### config.mk
export PLATFORM = asap7
export DESIGN_NAME = mult_div_unit
export DESIGN_NICKNAME = d
export VERILOG_FILES = /design/src/rtl/mult_div_unit.sv
export SDC_FILE = /design/constraint.sdc
export NUM_CORES = 1
export LEC_CHECK = 0
export CAP_MARGIN = 5
export CORE_MARGIN = 0.5
export CORE_UTILIZATION = 53
export CORNER = BC
export DETAILED_ROUTE_END_ITERATION = 6
export DONT_BUFFER_PORTS = 1
export GPL_ROUTABILITY_DRIVEN = 0
export PLACE_DENSITY = 0.8
export SLEW_MARGIN = 0
export SYNTH_ARGS = -nofsm -noshare
export SYNTH_HDL_FRONTEND = slang
export SYNTH_SLANG_ARGS = --single-unit
### constraint.sdc
# times in ps, capacitances in fF
create_clock -name clk -period 660 [get_ports clk]
set_input_delay 132 -clock clk [delete_from_list [all_inputs] [get_ports clk]]
set_output_delay 132 -clock clk [all_outputs]
set_load 3 [all_outputs]
### src/rtl/mult_div_unit.sv
// mult_div_unit: iterative WIDTH-bit signed/unsigned multiply/divide writing HI/LO
//   clk, reset         : rising-edge clock, synchronous active-high reset
//   start, op          : one-cycle request; op 00=mult 01=multu 10=div 11=divu
//   operand_a/b        : multiplicand/dividend and multiplier/divisor
//   busy, done         : operation in flight; one-cycle pulse when hi/lo are valid
//   hi, lo             : product halves, or remainder/quotient
//   div_by_zero        : sticky until the next accepted start
module mult_div_unit #(
    parameter int WIDTH = 8
) (
    input  logic             clk,
    input  logic             reset,
    input  logic             start,
    input  logic [1:0]       op,
    input  logic [WIDTH-1:0] operand_a,
    input  logic [WIDTH-1:0] operand_b,
    output logic             busy,
    output logic             done,
    output logic [WIDTH-1:0] hi,
    output logic [WIDTH-1:0] lo,
    output logic             div_by_zero
);
    localparam int CW = $clog2(WIDTH + 1);

    typedef enum logic [1:0] {IDLE, RUN, FIX} state_t;

    state_t             state_q;
    logic               div_q, sa_q, sb_q, busy_q, done_q, dbz_q;
    logic [WIDTH-1:0]   a_raw_q, rem_q, hi_q, lo_q;
    logic [WIDTH:0]     mag_a_q, mag_b_q;
    logic [2*WIDTH-1:0] acc_q;
    logic [CW-1:0]      cnt_q;

    logic               sa_d, sb_d, div_ge;
    logic [WIDTH:0]     mag_a_d, mag_b_d, mul_sum, div_sh;
    logic [WIDTH-1:0]   rem_d, quo_fix, rem_fix;
    logic [2*WIDTH-1:0] acc_init_d, acc_d, prod_fix;

    always_comb begin
        sa_d       = ~op[0] & operand_a[WIDTH-1];
        sb_d       = ~op[0] & operand_b[WIDTH-1];
        // Magnitudes are one bit wider so the most-negative value converts exactly
        mag_a_d    = sa_d ? -{1'b1, operand_a} : {1'b0, operand_a};
        mag_b_d    = sb_d ? -{1'b1, operand_b} : {1'b0, operand_b};
        // Low half holds the multiplier (mult) or the dividend that becomes the quotient (div)
        acc_init_d = {{WIDTH{1'b0}}, op[1] ? mag_a_d[WIDTH-1:0] : mag_b_d[WIDTH-1:0]};
        mul_sum    = {1'b0, acc_q[2*WIDTH-1:WIDTH]} + mag_a_q;
        div_sh     = {rem_q, acc_q[WIDTH-1]};
        div_ge     = div_sh >= mag_b_q;
        rem_d      = div_ge ? WIDTH'(div_sh - mag_b_q) : div_sh[WIDTH-1:0];
        acc_d      = div_q ? {acc_q[2*WIDTH-1:WIDTH], acc_q[WIDTH-2:0], div_ge}
                           : (acc_q[0] ? {mul_sum, acc_q[WIDTH-1:1]} : {1'b0, acc_q[2*WIDTH-1:1]});
        prod_fix   = (sa_q ^ sb_q) ? -acc_q : acc_q;
        quo_fix    = (sa_q ^ sb_q) ? -acc_q[WIDTH-1:0] : acc_q[WIDTH-1:0];
        rem_fix    = sa_q ? -rem_q : rem_q;
    end

    always_ff @(posedge clk) begin
        if (reset) begin
            state_q <= IDLE;
            busy_q  <= 1'b0;
            done_q  <= 1'b0;
            dbz_q   <= 1'b0;
            hi_q    <= '0;
            lo_q    <= '0;
            cnt_q   <= '0;
        end else begin
            done_q <= 1'b0;
            case (state_q)
                IDLE: begin
                    if (start) begin
                        div_q   <= op[1];
                        a_raw_q <= operand_a;
                        sa_q    <= sa_d;
                        sb_q    <= sb_d;
                        mag_a_q <= mag_a_d;
                        mag_b_q <= mag_b_d;
                        acc_q   <= acc_init_d;
                        rem_q   <= '0;
                        cnt_q   <= '0;
                        dbz_q   <= 1'b0;
                        busy_q  <= 1'b1;
                        state_q <= RUN;
                    end
                end
                RUN: begin
                    acc_q <= acc_d;
                    if (div_q) rem_q <= rem_d;
                    cnt_q <= cnt_q + 1'b1;
                    if (cnt_q == CW'(WIDTH - 1)) state_q <= FIX;
                end
                FIX: begin
                    // Divide by zero still runs the full iteration count; result is overridden here
                    if (div_q && mag_b_q == '0) begin
                        hi_q  <= a_raw_q;
                        lo_q  <= '1;
                        dbz_q <= 1'b1;
                    end else if (div_q) begin
                        hi_q <= rem_fix;
                        lo_q <= quo_fix;
                    end else begin
                        {hi_q, lo_q} <= prod_fix;
                    end
                    done_q  <= 1'b1;
                    busy_q  <= 1'b0;
                    state_q <= IDLE;
                end
                default: state_q <= IDLE;
            endcase
        end
    end

    assign busy        = busy_q;
    assign done        = done_q;
    assign hi          = hi_q;
    assign lo          = lo_q;
    assign div_by_zero = dbz_q;
endmodule

==> reports/metrics.cfg, run 1 <==
[synth]
synth_comb_area_leader=compound AO/OA/AOI/OAI gates
syn_avg_cell_area_um2=0.126
syn_area_um2=72.0
yosys.area_share.simple_pct=22.1
synthAdderAreaFrac_pct=3.58
ys_warn_count=1
synth_cells=574
synth-seq-cells=77
synth.distinct_cells=36
synth_compound_area_share_pct=23.7
ys_seq_area_share_pct=31.2
yosys.area_share.xor_xnor_pct=11.6
syn-num-nets=598

[floorplanning]
dieArea_um2=160
die_w_um=12.7
core_region_area_um2=135
num_rows=43
die_h_um=12.7
io_pins=40
initial_utilization_pct=53.4

[placement]
io_buffers=0
place_area_um2=71.9
dp_hpwl_um=1020

[finish]
drive_above_1_share_pct=30.0
layout.nets=573
multiInputGateArea_um2=43.9
n_fill_cell=678
n_antenna_cell=0
fin_area_um2=73.5
syn_to_final_growth_pct=2.00
regArea_um2=22.5

[timing]
maxSlewHeadroom_pct=38.1
slew_viol_final=0
rsz0062_at_grt=false
clock.fmax_ghz=3.32
final.period_utilization_pct=45.6
worst-slew-pin-transition_ps=198
setup_viol=0
finalHoldViolCount=0
layout_min_cycle_time_ps=301
finalClockSkew_ps=3.25
setup-tns-final_ps=0

[detailed_routing]
drc=0
routedWlPerCell_um=2.09
drt-total-wl_um=1330
vias_per_cell=7.62
vias=4868
dr.pass1.iters=4
wl_m4_um=163
drt_iter0_drc=117
dr_wl_m3_um=630
ant_nets=0
wirelength_m2_um=516

[clocking]
holdBufCountCts=0
cts_tree=built
cts_buffers=9
clock_latency_ps=48
cts_num_sinks=77
h-tree-depth=3
clockRootBuffer=BUFx4
cts_resized=0
clock_tree.buffer_depth=2
cts_post_setup_buffers_inserted=0
clkTransAtPathRegs_ps=18

[worst_setup_path]
critical_path_arrival_ps=336
end_kind=flip-flop
cp_max_fo=5
cp.required_ps=695
rr_endpoint=acc_q[14]
worstSetupPathType=flip-flop to flip-flop
reg2regPathDepth=12
r2r_setup_slack_ps=359
worst_setup_path_start_kind=flip-flop
timing.rr.start=acc_q[9]

[power]
swShare_pct=32.6
p_int_mw=0.396
p_per_area_mw_per_mm2=8000
switchingPower_mw=0.192
p_leak_nw=47.4
ir_worst_vdd_v=0.00267
clkPwrFrac_pct=19.1
pwr-share-seq_pct=42.8
p_comb_share_pct=38.2

[grt]
first_global_vias=4431
grt_pass1_wl_um=2150
grt_start_max_net_pins=31
grt_use_total_pct=10.5
grt_overflow=0

[min_path]
min_from=hi[4]
hold_path.class=flip-flop to flip-flop
hold_path_end=hi[4]
holdPathStages=1

[outcome]
outcome=finished, final reports clean

[job]
cap_violations=0

-- final cells by class --
class | count | area share [%]
clock buffer | 15 | 2.14
inverter | 69 | 4.13
multi-input combinational | 392 | 59.8
tap | 86 | 3.41
sequential | 77 | 30.6
-- Yosys cell counts (all sizes together) --
master,n,area [µm²]
AO32,9,1.05
AO22,4,0.525
AND2,28,2.45
FA,3,0.612
OR4,3,0.306
XOR2,15,2.41
NOR3,2,0.321
AND4,7,0.729
BUF,36,2.64
NAND3,5,0.802
AO21,47,4.11
AO221,12,1.75
OAI22,8,1.17
NAND2,38,3.32
OA21,30,3.06
AOI211,5,0.875
AND5,2,0.408
MAJ,15,1.97
AOI22,4,0.583
OA31,1,0.219
INV,69,3.03
OR3,29,2.54
DFFHQN,77,22.5
AOI21,8,0.933
OA211,18,2.10
OAI21,6,0.700
AND3,22,2.04
OR2,5,0.437
XNOR2,37,5.96
NOR2,29,2.54
-- power groups by stage --
stage / Clock (mW) / Combinational, mW / Sequential, mW
finish: 0.112 / 0.224 / 0.251
global route: 0.118 / 0.232 / 0.254
CTS: 0.112 / 0.224 / 0.251
detailed placement: 0 / 0.224 / 0.257
global placement: 0 / 0.220 / 0.257
floorplan: 0 / 0.234 / 0.236
-- how the worst max path moves through the flow --
stage                       from          to  slack, ps
finish                  acc_q[9]   acc_q[14]        359
global route            acc_q[9]   acc_q[14]        349
CTS                     acc_q[9]   acc_q[14]        359
floorplan           operand_a[0]    acc_q[6]        366
global placement           reset  mag_b_q[7]        335
detailed placement         reset  mag_b_q[7]        333
-- worst max-delay path, cell delays in order (launching register included) --
cell and delay (ps):
DFFHQNx1 54, INVx1 19, FAx1 24, INVx1 15
FAx1 22, MAJx2 26, MAJx2 22, MAJx2 21
MAJx2 20, XOR2x2 19, NAND2x1 8, XNOR2x2 27
OAI22x1 10
-- cell usage in the layout, fill, tap and decap left out --
cell type,n
AND5x1,1
AOI22x1,4
XOR2x2,15
INVx1,68
FAx1,3
AND5x2,1
AO21x1,47
AOI211x1,5
MAJx2,15
OAI22x1,8
AO22x1,4
AOI21x1,8
AO32x1,9
BUFx4,9
BUFx4f,5
NAND2x1,38
AND4x2,1
OR3x1,29
XNOR2x2,35
OA31x2,1
DFFHQNx1,77
OR2x2,5
NAND3x1,5
INVx2,1
AO221x1,12
AND4x1,6
OR4x1,3
AND2x2,28
AND3x4,1
OAI21x1,6
AND3x1,21
OA21x2,30
NOR2x1,29
OA211x2,18
NOR3x1,2
BUFx2,1
XNOR2x1,2
-- routing by layer --
| layer | GRT usage [%] | vias up | part of all wire [%] |
|---|---|---|---|
| M3 | 19.9 | 318 | 47 |
| M1 | - | 1894 | - |
| M6 | 0 | 0 | 0 |
| M4 | 2.94 | 19 | 12 |
| M2 | 25.3 | 2637 | 39 |
| M5 | 3.08 | 0 | 1.7 |
| M7 | 0 | - | 0 |
-- logic make-up after synthesis --
family	after synthesis
compound gates	152
xor+xnor	52
fa+ha+maj	18
buf+inv	105
flops	77
simple gates	170
-- stage by stage --
stage / setup WS [ps] / hold WS, ps / power, mW / util (%) / std cells
after floorplan: 366 / 39.1 / 0.470 / - / 574
after global placement: 335 / 40.0 / 0.477 / 53.3 / 624
after detailed placement: 333 / 40.1 / 0.481 / 53.3 / 624
after CTS: 359 / 40.6 / 0.587 / 54.5 / 639
after global routing: 349 / 42.9 / 0.604 / 54.5 / 639
final: 359 / 40.5 / 0.588 / 54.5 / 639
-- state kept, by name (all words and copies together), names as in the netlist --
register     count
cnt_q            4
a_raw_q          8
sb_q             1
div_by_zero      1
sa_q             1
div_q            1
lo               8
state_q          2
rem_q            8
hi               8
mag_a_q          8
mag_b_q          9
busy             1
acc_q           16
done             1
Power figures use the tool's default switching activity.
==> run 2: changes to the inputs <==
PLACE_DENSITY = 0.82   (was 0.8)
clock period = 240 ps   (was 660 ps; I/O delays follow)
==> run 2 against run 1 <==
Effect of this change: the run now ends with setup timing unresolved; global-route usage rose by 0.41 points; clock power rose to 2.8 times the previous value; worst hold slack worse by 35 ps; critical path depth did not move.
==> reports/metrics.cfg, run 2 (synthesis results as in run 1) <==
[outcome]
outcome=finished, violations left  ; was finished, final reports clean
violations=setup timing

[timing]
finalClockSkew_ps=3.18  ; was 3.25 ps
finalHoldViolCount=0  ; unchanged
rsz0062_at_grt=true  ; was false
layout_min_cycle_time_ps=278  ; was 301 ps
worst-slew-pin-transition_ps=87.4  ; was 198 ps
clock.fmax_ghz=3.59  ; was 3.32 GHz
setup-tns-final_ps=-93.7  ; was 0 ps
setup_viol=4  ; was 0
slew_viol_final=0  ; unchanged
maxSlewHeadroom_pct=72.7  ; was 38.1%
setup_slack_ps=-38.4  ; was 359 ps
final.period_utilization_pct=116  ; was 45.6%

[detailed_routing]
ant_nets=0  ; unchanged
drc=0  ; unchanged
vias=5129  ; was 4868
dr.pass1.iters=4  ; unchanged
dr_wl_m3_um=666  ; was 630 µm
routedWlPerCell_um=2.00  ; was 2.09 µm
drt-total-wl_um=1380  ; was 1330 µm
drt_iter0_drc=120  ; was 117
wl_m4_um=177  ; was 163 µm
wirelength_m2_um=524  ; was 516 µm
vias_per_cell=7.42  ; was 7.62

[worst_setup_path]
reg2regPathDepth=12  ; unchanged
cp_max_fo=2  ; was 5
end_kind=flip-flop  ; unchanged
worst_setup_path_start_kind=flip-flop  ; unchanged
worstSetupPathType=flip-flop to flip-flop  ; unchanged
cp.required_ps=275  ; was 695 ps
critical_path_arrival_ps=314  ; was 336 ps

[finish]
syn_to_final_growth_pct=8.36  ; was 2.00%
n_antenna_cell=0  ; unchanged
largest_register_ffs=16  ; unchanged
drive_above_1_share_pct=36.0  ; was 30.0%
final_common_cell=DFFHQNx1  ; unchanged
layout.cells.non_filler=691  ; was 639
final_cell_mix=77 x DFFHQNx1, 68 x INVx1, 47 x AO21x1, 45 x BUFx3, 38 x NAND2x1  ; was 77 x DFFHQNx1, 68 x INVx1, 47 x AO21x1, 38 x NAND2x1, 35 x XNOR2x2
top_regs=acc_q (16), mag_b_q (9)  ; unchanged
regMostFlops=acc_q  ; unchanged
layout.nets=625  ; was 573
n_fill_cell=655  ; was 678

[clocking]
h-tree-depth=3  ; unchanged
clkTransAtPathRegs_ps=18  ; about the same
clock_tree.buffer_depth=2  ; unchanged
cts_num_sinks=77  ; unchanged
cts_buffers=9  ; unchanged
cts_tree=built  ; unchanged
clock_latency_ps=48  ; about the same
clockRootBuffer=BUFx4  ; unchanged

[floorplanning]
dieArea_um2=160  ; unchanged
num_rows=43  ; unchanged
io_pins=40  ; unchanged
die_h_um=12.7  ; unchanged
core_region_area_um2=135  ; unchanged
initial_utilization_pct=53.4  ; unchanged
die_w_um=12.7  ; unchanged

[grt]
grt_overflow=0  ; unchanged
grt_use_total_pct=10.9  ; was 10.5%
grt_pass1_wl_um=2230  ; was 2150 µm
first_global_vias=4705  ; was 4431
grt_start_max_net_pins=25  ; was 31

[power]
p_per_area_mw_per_mm2=21800  ; was 8000 mW/mm²
ir_worst_vdd_v=0.00858  ; was 0.00267 V
p_leak_nw=52.0  ; was 47.4 nW

[placement]
dp_hpwl_um=1070  ; was 1020 µm
place_inst=664  ; was 624
io_buffers=0  ; unchanged

[min_path]
hold_path.class=input port to flip-flop  ; was flip-flop to flip-flop
holdPathStages=2  ; was 1

[job]
cap_violations=0  ; unchanged

[run 2: cell count changes in the layout (fill, tap and decap cells not counted), sizes merged]
cell  before  now
BUF       15   67
[run 2: final timing paths]
kind / endpoint / slack, ps / start
hold / removal: lo[5] / 5 / reset
setup / recovery: acc_q[14] / -38 / acc_q[8]
setup reg to reg: acc_q[14] / -38 / acc_q[8]
hold reg to reg: busy / 41 / busy
[run 2: critical path, stage by stage, from the launching register on]
cell and delay (ps):
DFFHQNx1 42, NOR2x1 14, FAx1 20, INVx1 16, FAx1 20, MAJx2 25, MAJx2 21, MAJx2 20
MAJx2 20, XOR2x2 19, NAND2x1 9, XNOR2x2 27, OAI22x1 10
[run 2: timing repair]
item | in CTS | in global routing
hold buffers | 2 | 5
resized for setup | 0 | 1
endpoints found under the hold margin | 9 | 5
setup buffers | 3 | 5
gates cloned | 0 | 0
endpoints found under the setup margin | 4 | 7
pin swaps | 2 | 16
[run 2: metal layers]
metal	vias to the layer above	part of all wire (%)	GRT usage, %
M2	2793	38	25.4
M7	-	0	0
M6	0	0	0
M5	0	1.2	1.99
M3	320	48	21.3
M1	1997	-	-
M4	19	13	4.50
[run 2: cell type report]
| cell class | count | area [µm²] | area share [%] |
|---|---|---|---|
| Tap cell | 86 | 2.51 | 3.21 |
| Sequential cell | 77 | 22.5 | 28.8 |
| Timing Repair Buffer | 52 | 4.45 | 5.70 |
| Multi-Input combinational cell | 392 | 44.0 | 56.3 |
| Inverter | 69 | 3.03 | 3.88 |
| Clock buffer | 15 | 1.65 | 2.11 |
[run 2: report_power, final]
| part | switching [mW] | internal [mW] | leakage [nW] |
|---|---|---|---|
| Clock | 0.159 | 0.158 | 1.26 |
| Combinational | 0.322 | 0.427 | 38.6 |
| Sequential | 0.0611 | 0.577 | 12.2 |
| Total | 0.542 | 1.16 | 52.0 |
[run 2: metrics by stage]
stage	power, mW	util [%]	cell area (µm²)	setup WS (ps)	hold WS (ps)
2_1_floorplan	1.29	-	72.1	-38.5	39.1
3_3_place_gp	1.37	55.9	75.4	-22.3	40.1
3_5_place_dp	1.39	55.9	75.4	-27.6	40.4
4_1_cts	1.70	57.5	77.5	-30.2	0.0219
5_1_grt	1.75	57.9	78.1	-45.7	1.96
6_report	1.70	57.9	78.1	-38.4	5.47
==> run 3: changes to the inputs <==
SETUP_SLACK_MARGIN = 50.0   (was unset)
==> run 3 against run 2 <==
Effect of this change: the run still ends with setup timing unresolved; cell count up 3.8%; first-iteration DRC count down 20%; die area unchanged; clock skew up 0.35 ps; via count up 2.7%; critical path depth unchanged; utilization up 3.0 points; clock power up 21%; global-route usage up 0.23 points; cell area up 5.2%; fmax up 2.9%; sequential power about the same; critical path type unchanged; critical endpoint unchanged; highest routed layer unchanged.
==> reports/metrics.cfg, run 3 (synthesis results as in run 1) <==
[finish]
drive_above_1_share_pct=41.7  ; was 36.0%
final_common_cell=DFFHQNx1  ; unchanged
finish.utilization_pct=60.9  ; was 57.9%
multiInputGateArea_um2=44.6  ; was 44.0 µm²
final_cell_mix=75 x DFFHQNx1, 61 x INVx1, 59 x BUFx3, 46 x AO21x1  ; was 77 x DFFHQNx1, 68 x INVx1, 47 x AO21x1, 45 x BUFx3, 38 x NAND2x1
syn_to_final_growth_pct=14.0  ; was 8.36%
regArea_um2=22.5  ; about the same
largest_register_ffs=16  ; unchanged
n_fill_cell=624  ; was 655
regMostFlops=acc_q  ; unchanged
layout.nets=650  ; was 625
n_antenna_cell=0  ; unchanged
top_regs=acc_q (16), mag_b_q (9)  ; unchanged

[clocking]
cts_num_sinks=77  ; unchanged
clock_latency_ps=48  ; about the same
clkTransAtPathRegs_ps=18  ; about the same
cts_buffers=9  ; unchanged
h-tree-depth=3  ; unchanged
cts_tree=built  ; unchanged
clock_tree.buffer_depth=2  ; unchanged
clockRootBuffer=BUFx4  ; unchanged

[grt]
grt_pass1_wl_um=2280  ; was 2230 µm
grt_use_total_pct=11.1  ; was 10.9%
first_global_vias=4665  ; was 4705
grt_start_max_net_pins=25  ; unchanged
grt_overflow=0  ; unchanged

[floorplanning]
num_rows=43  ; unchanged
die_w_um=12.7  ; unchanged
die_h_um=12.7  ; unchanged
core_region_area_um2=135  ; unchanged
initial_utilization_pct=53.4  ; unchanged
io_pins=40  ; unchanged
dieArea_um2=160  ; unchanged

[worst_setup_path]
worstSetupPathType=flip-flop to flip-flop  ; unchanged
crit_chain=NOR2x1, FAx1, INVx1, FAx1, MAJx2, MAJx2, MAJx2, MAJx2, XOR2x2, NAND2x1, XNOR2x2, OAI22x1  ; unchanged
r2r_setup_slack_ps=-31  ; was -38 ps
crit_slowest_cell=DFFHQNx1  ; unchanged
worst_setup_path_start_kind=flip-flop  ; unchanged
cpPeakStageDelay_ps=43  ; was 42 ps
end_kind=flip-flop  ; unchanged
cp_common_cell=MAJx2  ; unchanged
critical_path_arrival_ps=306  ; was 314 ps
cp.required_ps=275  ; about the same
cp_max_fo=2  ; unchanged

[detailed_routing]
drt-total-wl_um=1460  ; was 1380 µm
ant_nets=0  ; unchanged
dr.pass1.iters=3  ; was 4
drt_iter0_drc=96  ; was 120
routedWlPerCell_um=2.04  ; was 2.00 µm
vias=5265  ; was 5129
drc=0  ; unchanged
vias_per_cell=7.34  ; was 7.42

[timing]
setup_slack_ps=-30.5  ; was -38.4 ps
finalHoldViolCount=0  ; unchanged
layout_min_cycle_time_ps=271  ; was 278 ps
clock.fmax_ghz=3.70  ; was 3.59 GHz
finalClockSkew_ps=3.53  ; was 3.18 ps
maxSlewHeadroom_pct=73.7  ; was 72.7%
setup_viol=3  ; was 4
holdWs_ps=4.01  ; was 5.47 ps
slew_viol_final=0  ; unchanged
rsz0062_at_grt=true  ; unchanged
final.period_utilization_pct=113  ; was 116%
worst-slew-pin-transition_ps=84.3  ; was 87.4 ps

[job]
cap_violations=0  ; unchanged

[outcome]
outcome=finished, violations left  ; unchanged
violations=setup timing  ; unchanged

[placement]
io_buffers=0  ; unchanged
dp_hpwl_um=1050  ; was 1070 µm

[power]
p_per_area_mw_per_mm2=22200  ; was 21800 mW/mm²
p_leak_nw=57.1  ; was 52.0 nW
ir_worst_vdd_v=0.00883  ; was 0.00858 V

[min_path]
hold_path.class=input port to flip-flop  ; unchanged

-- run 3: worst paths after layout --
check,from,to,depth (start not counted)
worst max register to register,a_raw_q[0],acc_q[14],12
worst min register to register,busy,busy,1
worst min-delay path,reset,lo[5],2
worst max-delay path,a_raw_q[0],acc_q[14],12
-- run 3: layout make-up --
type	instances	area share, %
inverter	69	3.84
clock buffer	15	2.45
sequential	77	27.4
multi-input combinational	392	54.3
tap	86	3.05
timing repair buffer	77	8.86
clock inverter	1	0.0888
-- run 3: metal layers --
| layer | global-route usage [%] | up-vias | wire length, µm |
|---|---|---|---|
| M1 | - | 2047 | - |
| M2 | 26.4 | 2875 | 554 |
| M3 | 21.9 | 321 | 719 |
| M4 | 3.09 | 22 | 168 |
| M5 | 2.84 | 0 | 22 |
| M6 | 0 | 0 | 0 |
| M7 | 0 | - | 0 |
-- run 3: timing repair --
| action | in CTS | in global routing |
|---|---|---|
| hold buffers | 2 | 5 |
| pin swaps | 45 | 27 |
| endpoints found under the setup margin | 44 | 51 |
| hold endpoints to repair | 9 | 5 |
| gates resized for setup | 19 | 7 |
| setup buffers | 22 | 9 |
-- run 3: report_power, final --
group | switching [mW] | total [mW] | leakage [nW] | internal [mW]
clock network | 0.173 | 0.383 | 1.72 | 0.210
registers | 0.0639 | 0.641 | 12.2 | 0.577
logic | 0.334 | 0.796 | 43.1 | 0.462
-- run 3: through the flow --
stage	worst slack, ps	area (µm²)	power, mW	TNS, ps	std cells
final	-30.5	82.1	1.82	-38.1	717
after global routing	-40.9	82.1	1.86	-80.6	717
after CTS	-29.7	80.7	1.79	-36.2	703
after detailed placement	-27.1	75.6	1.39	-29.1	663
after global placement	-22.6	75.6	1.38	-22.6	663
after floorplan	-37.3	72.4	1.30	-45.7	574
-- run 3: critical path: cells and delay by family, from the launching register on --
kind,cells,cell delay [ps]
fa+ha+maj,6,121
xor+xnor,2,48
flops,1,43
simple gates,2,23
buf+inv,1,13
compound gates,1,10
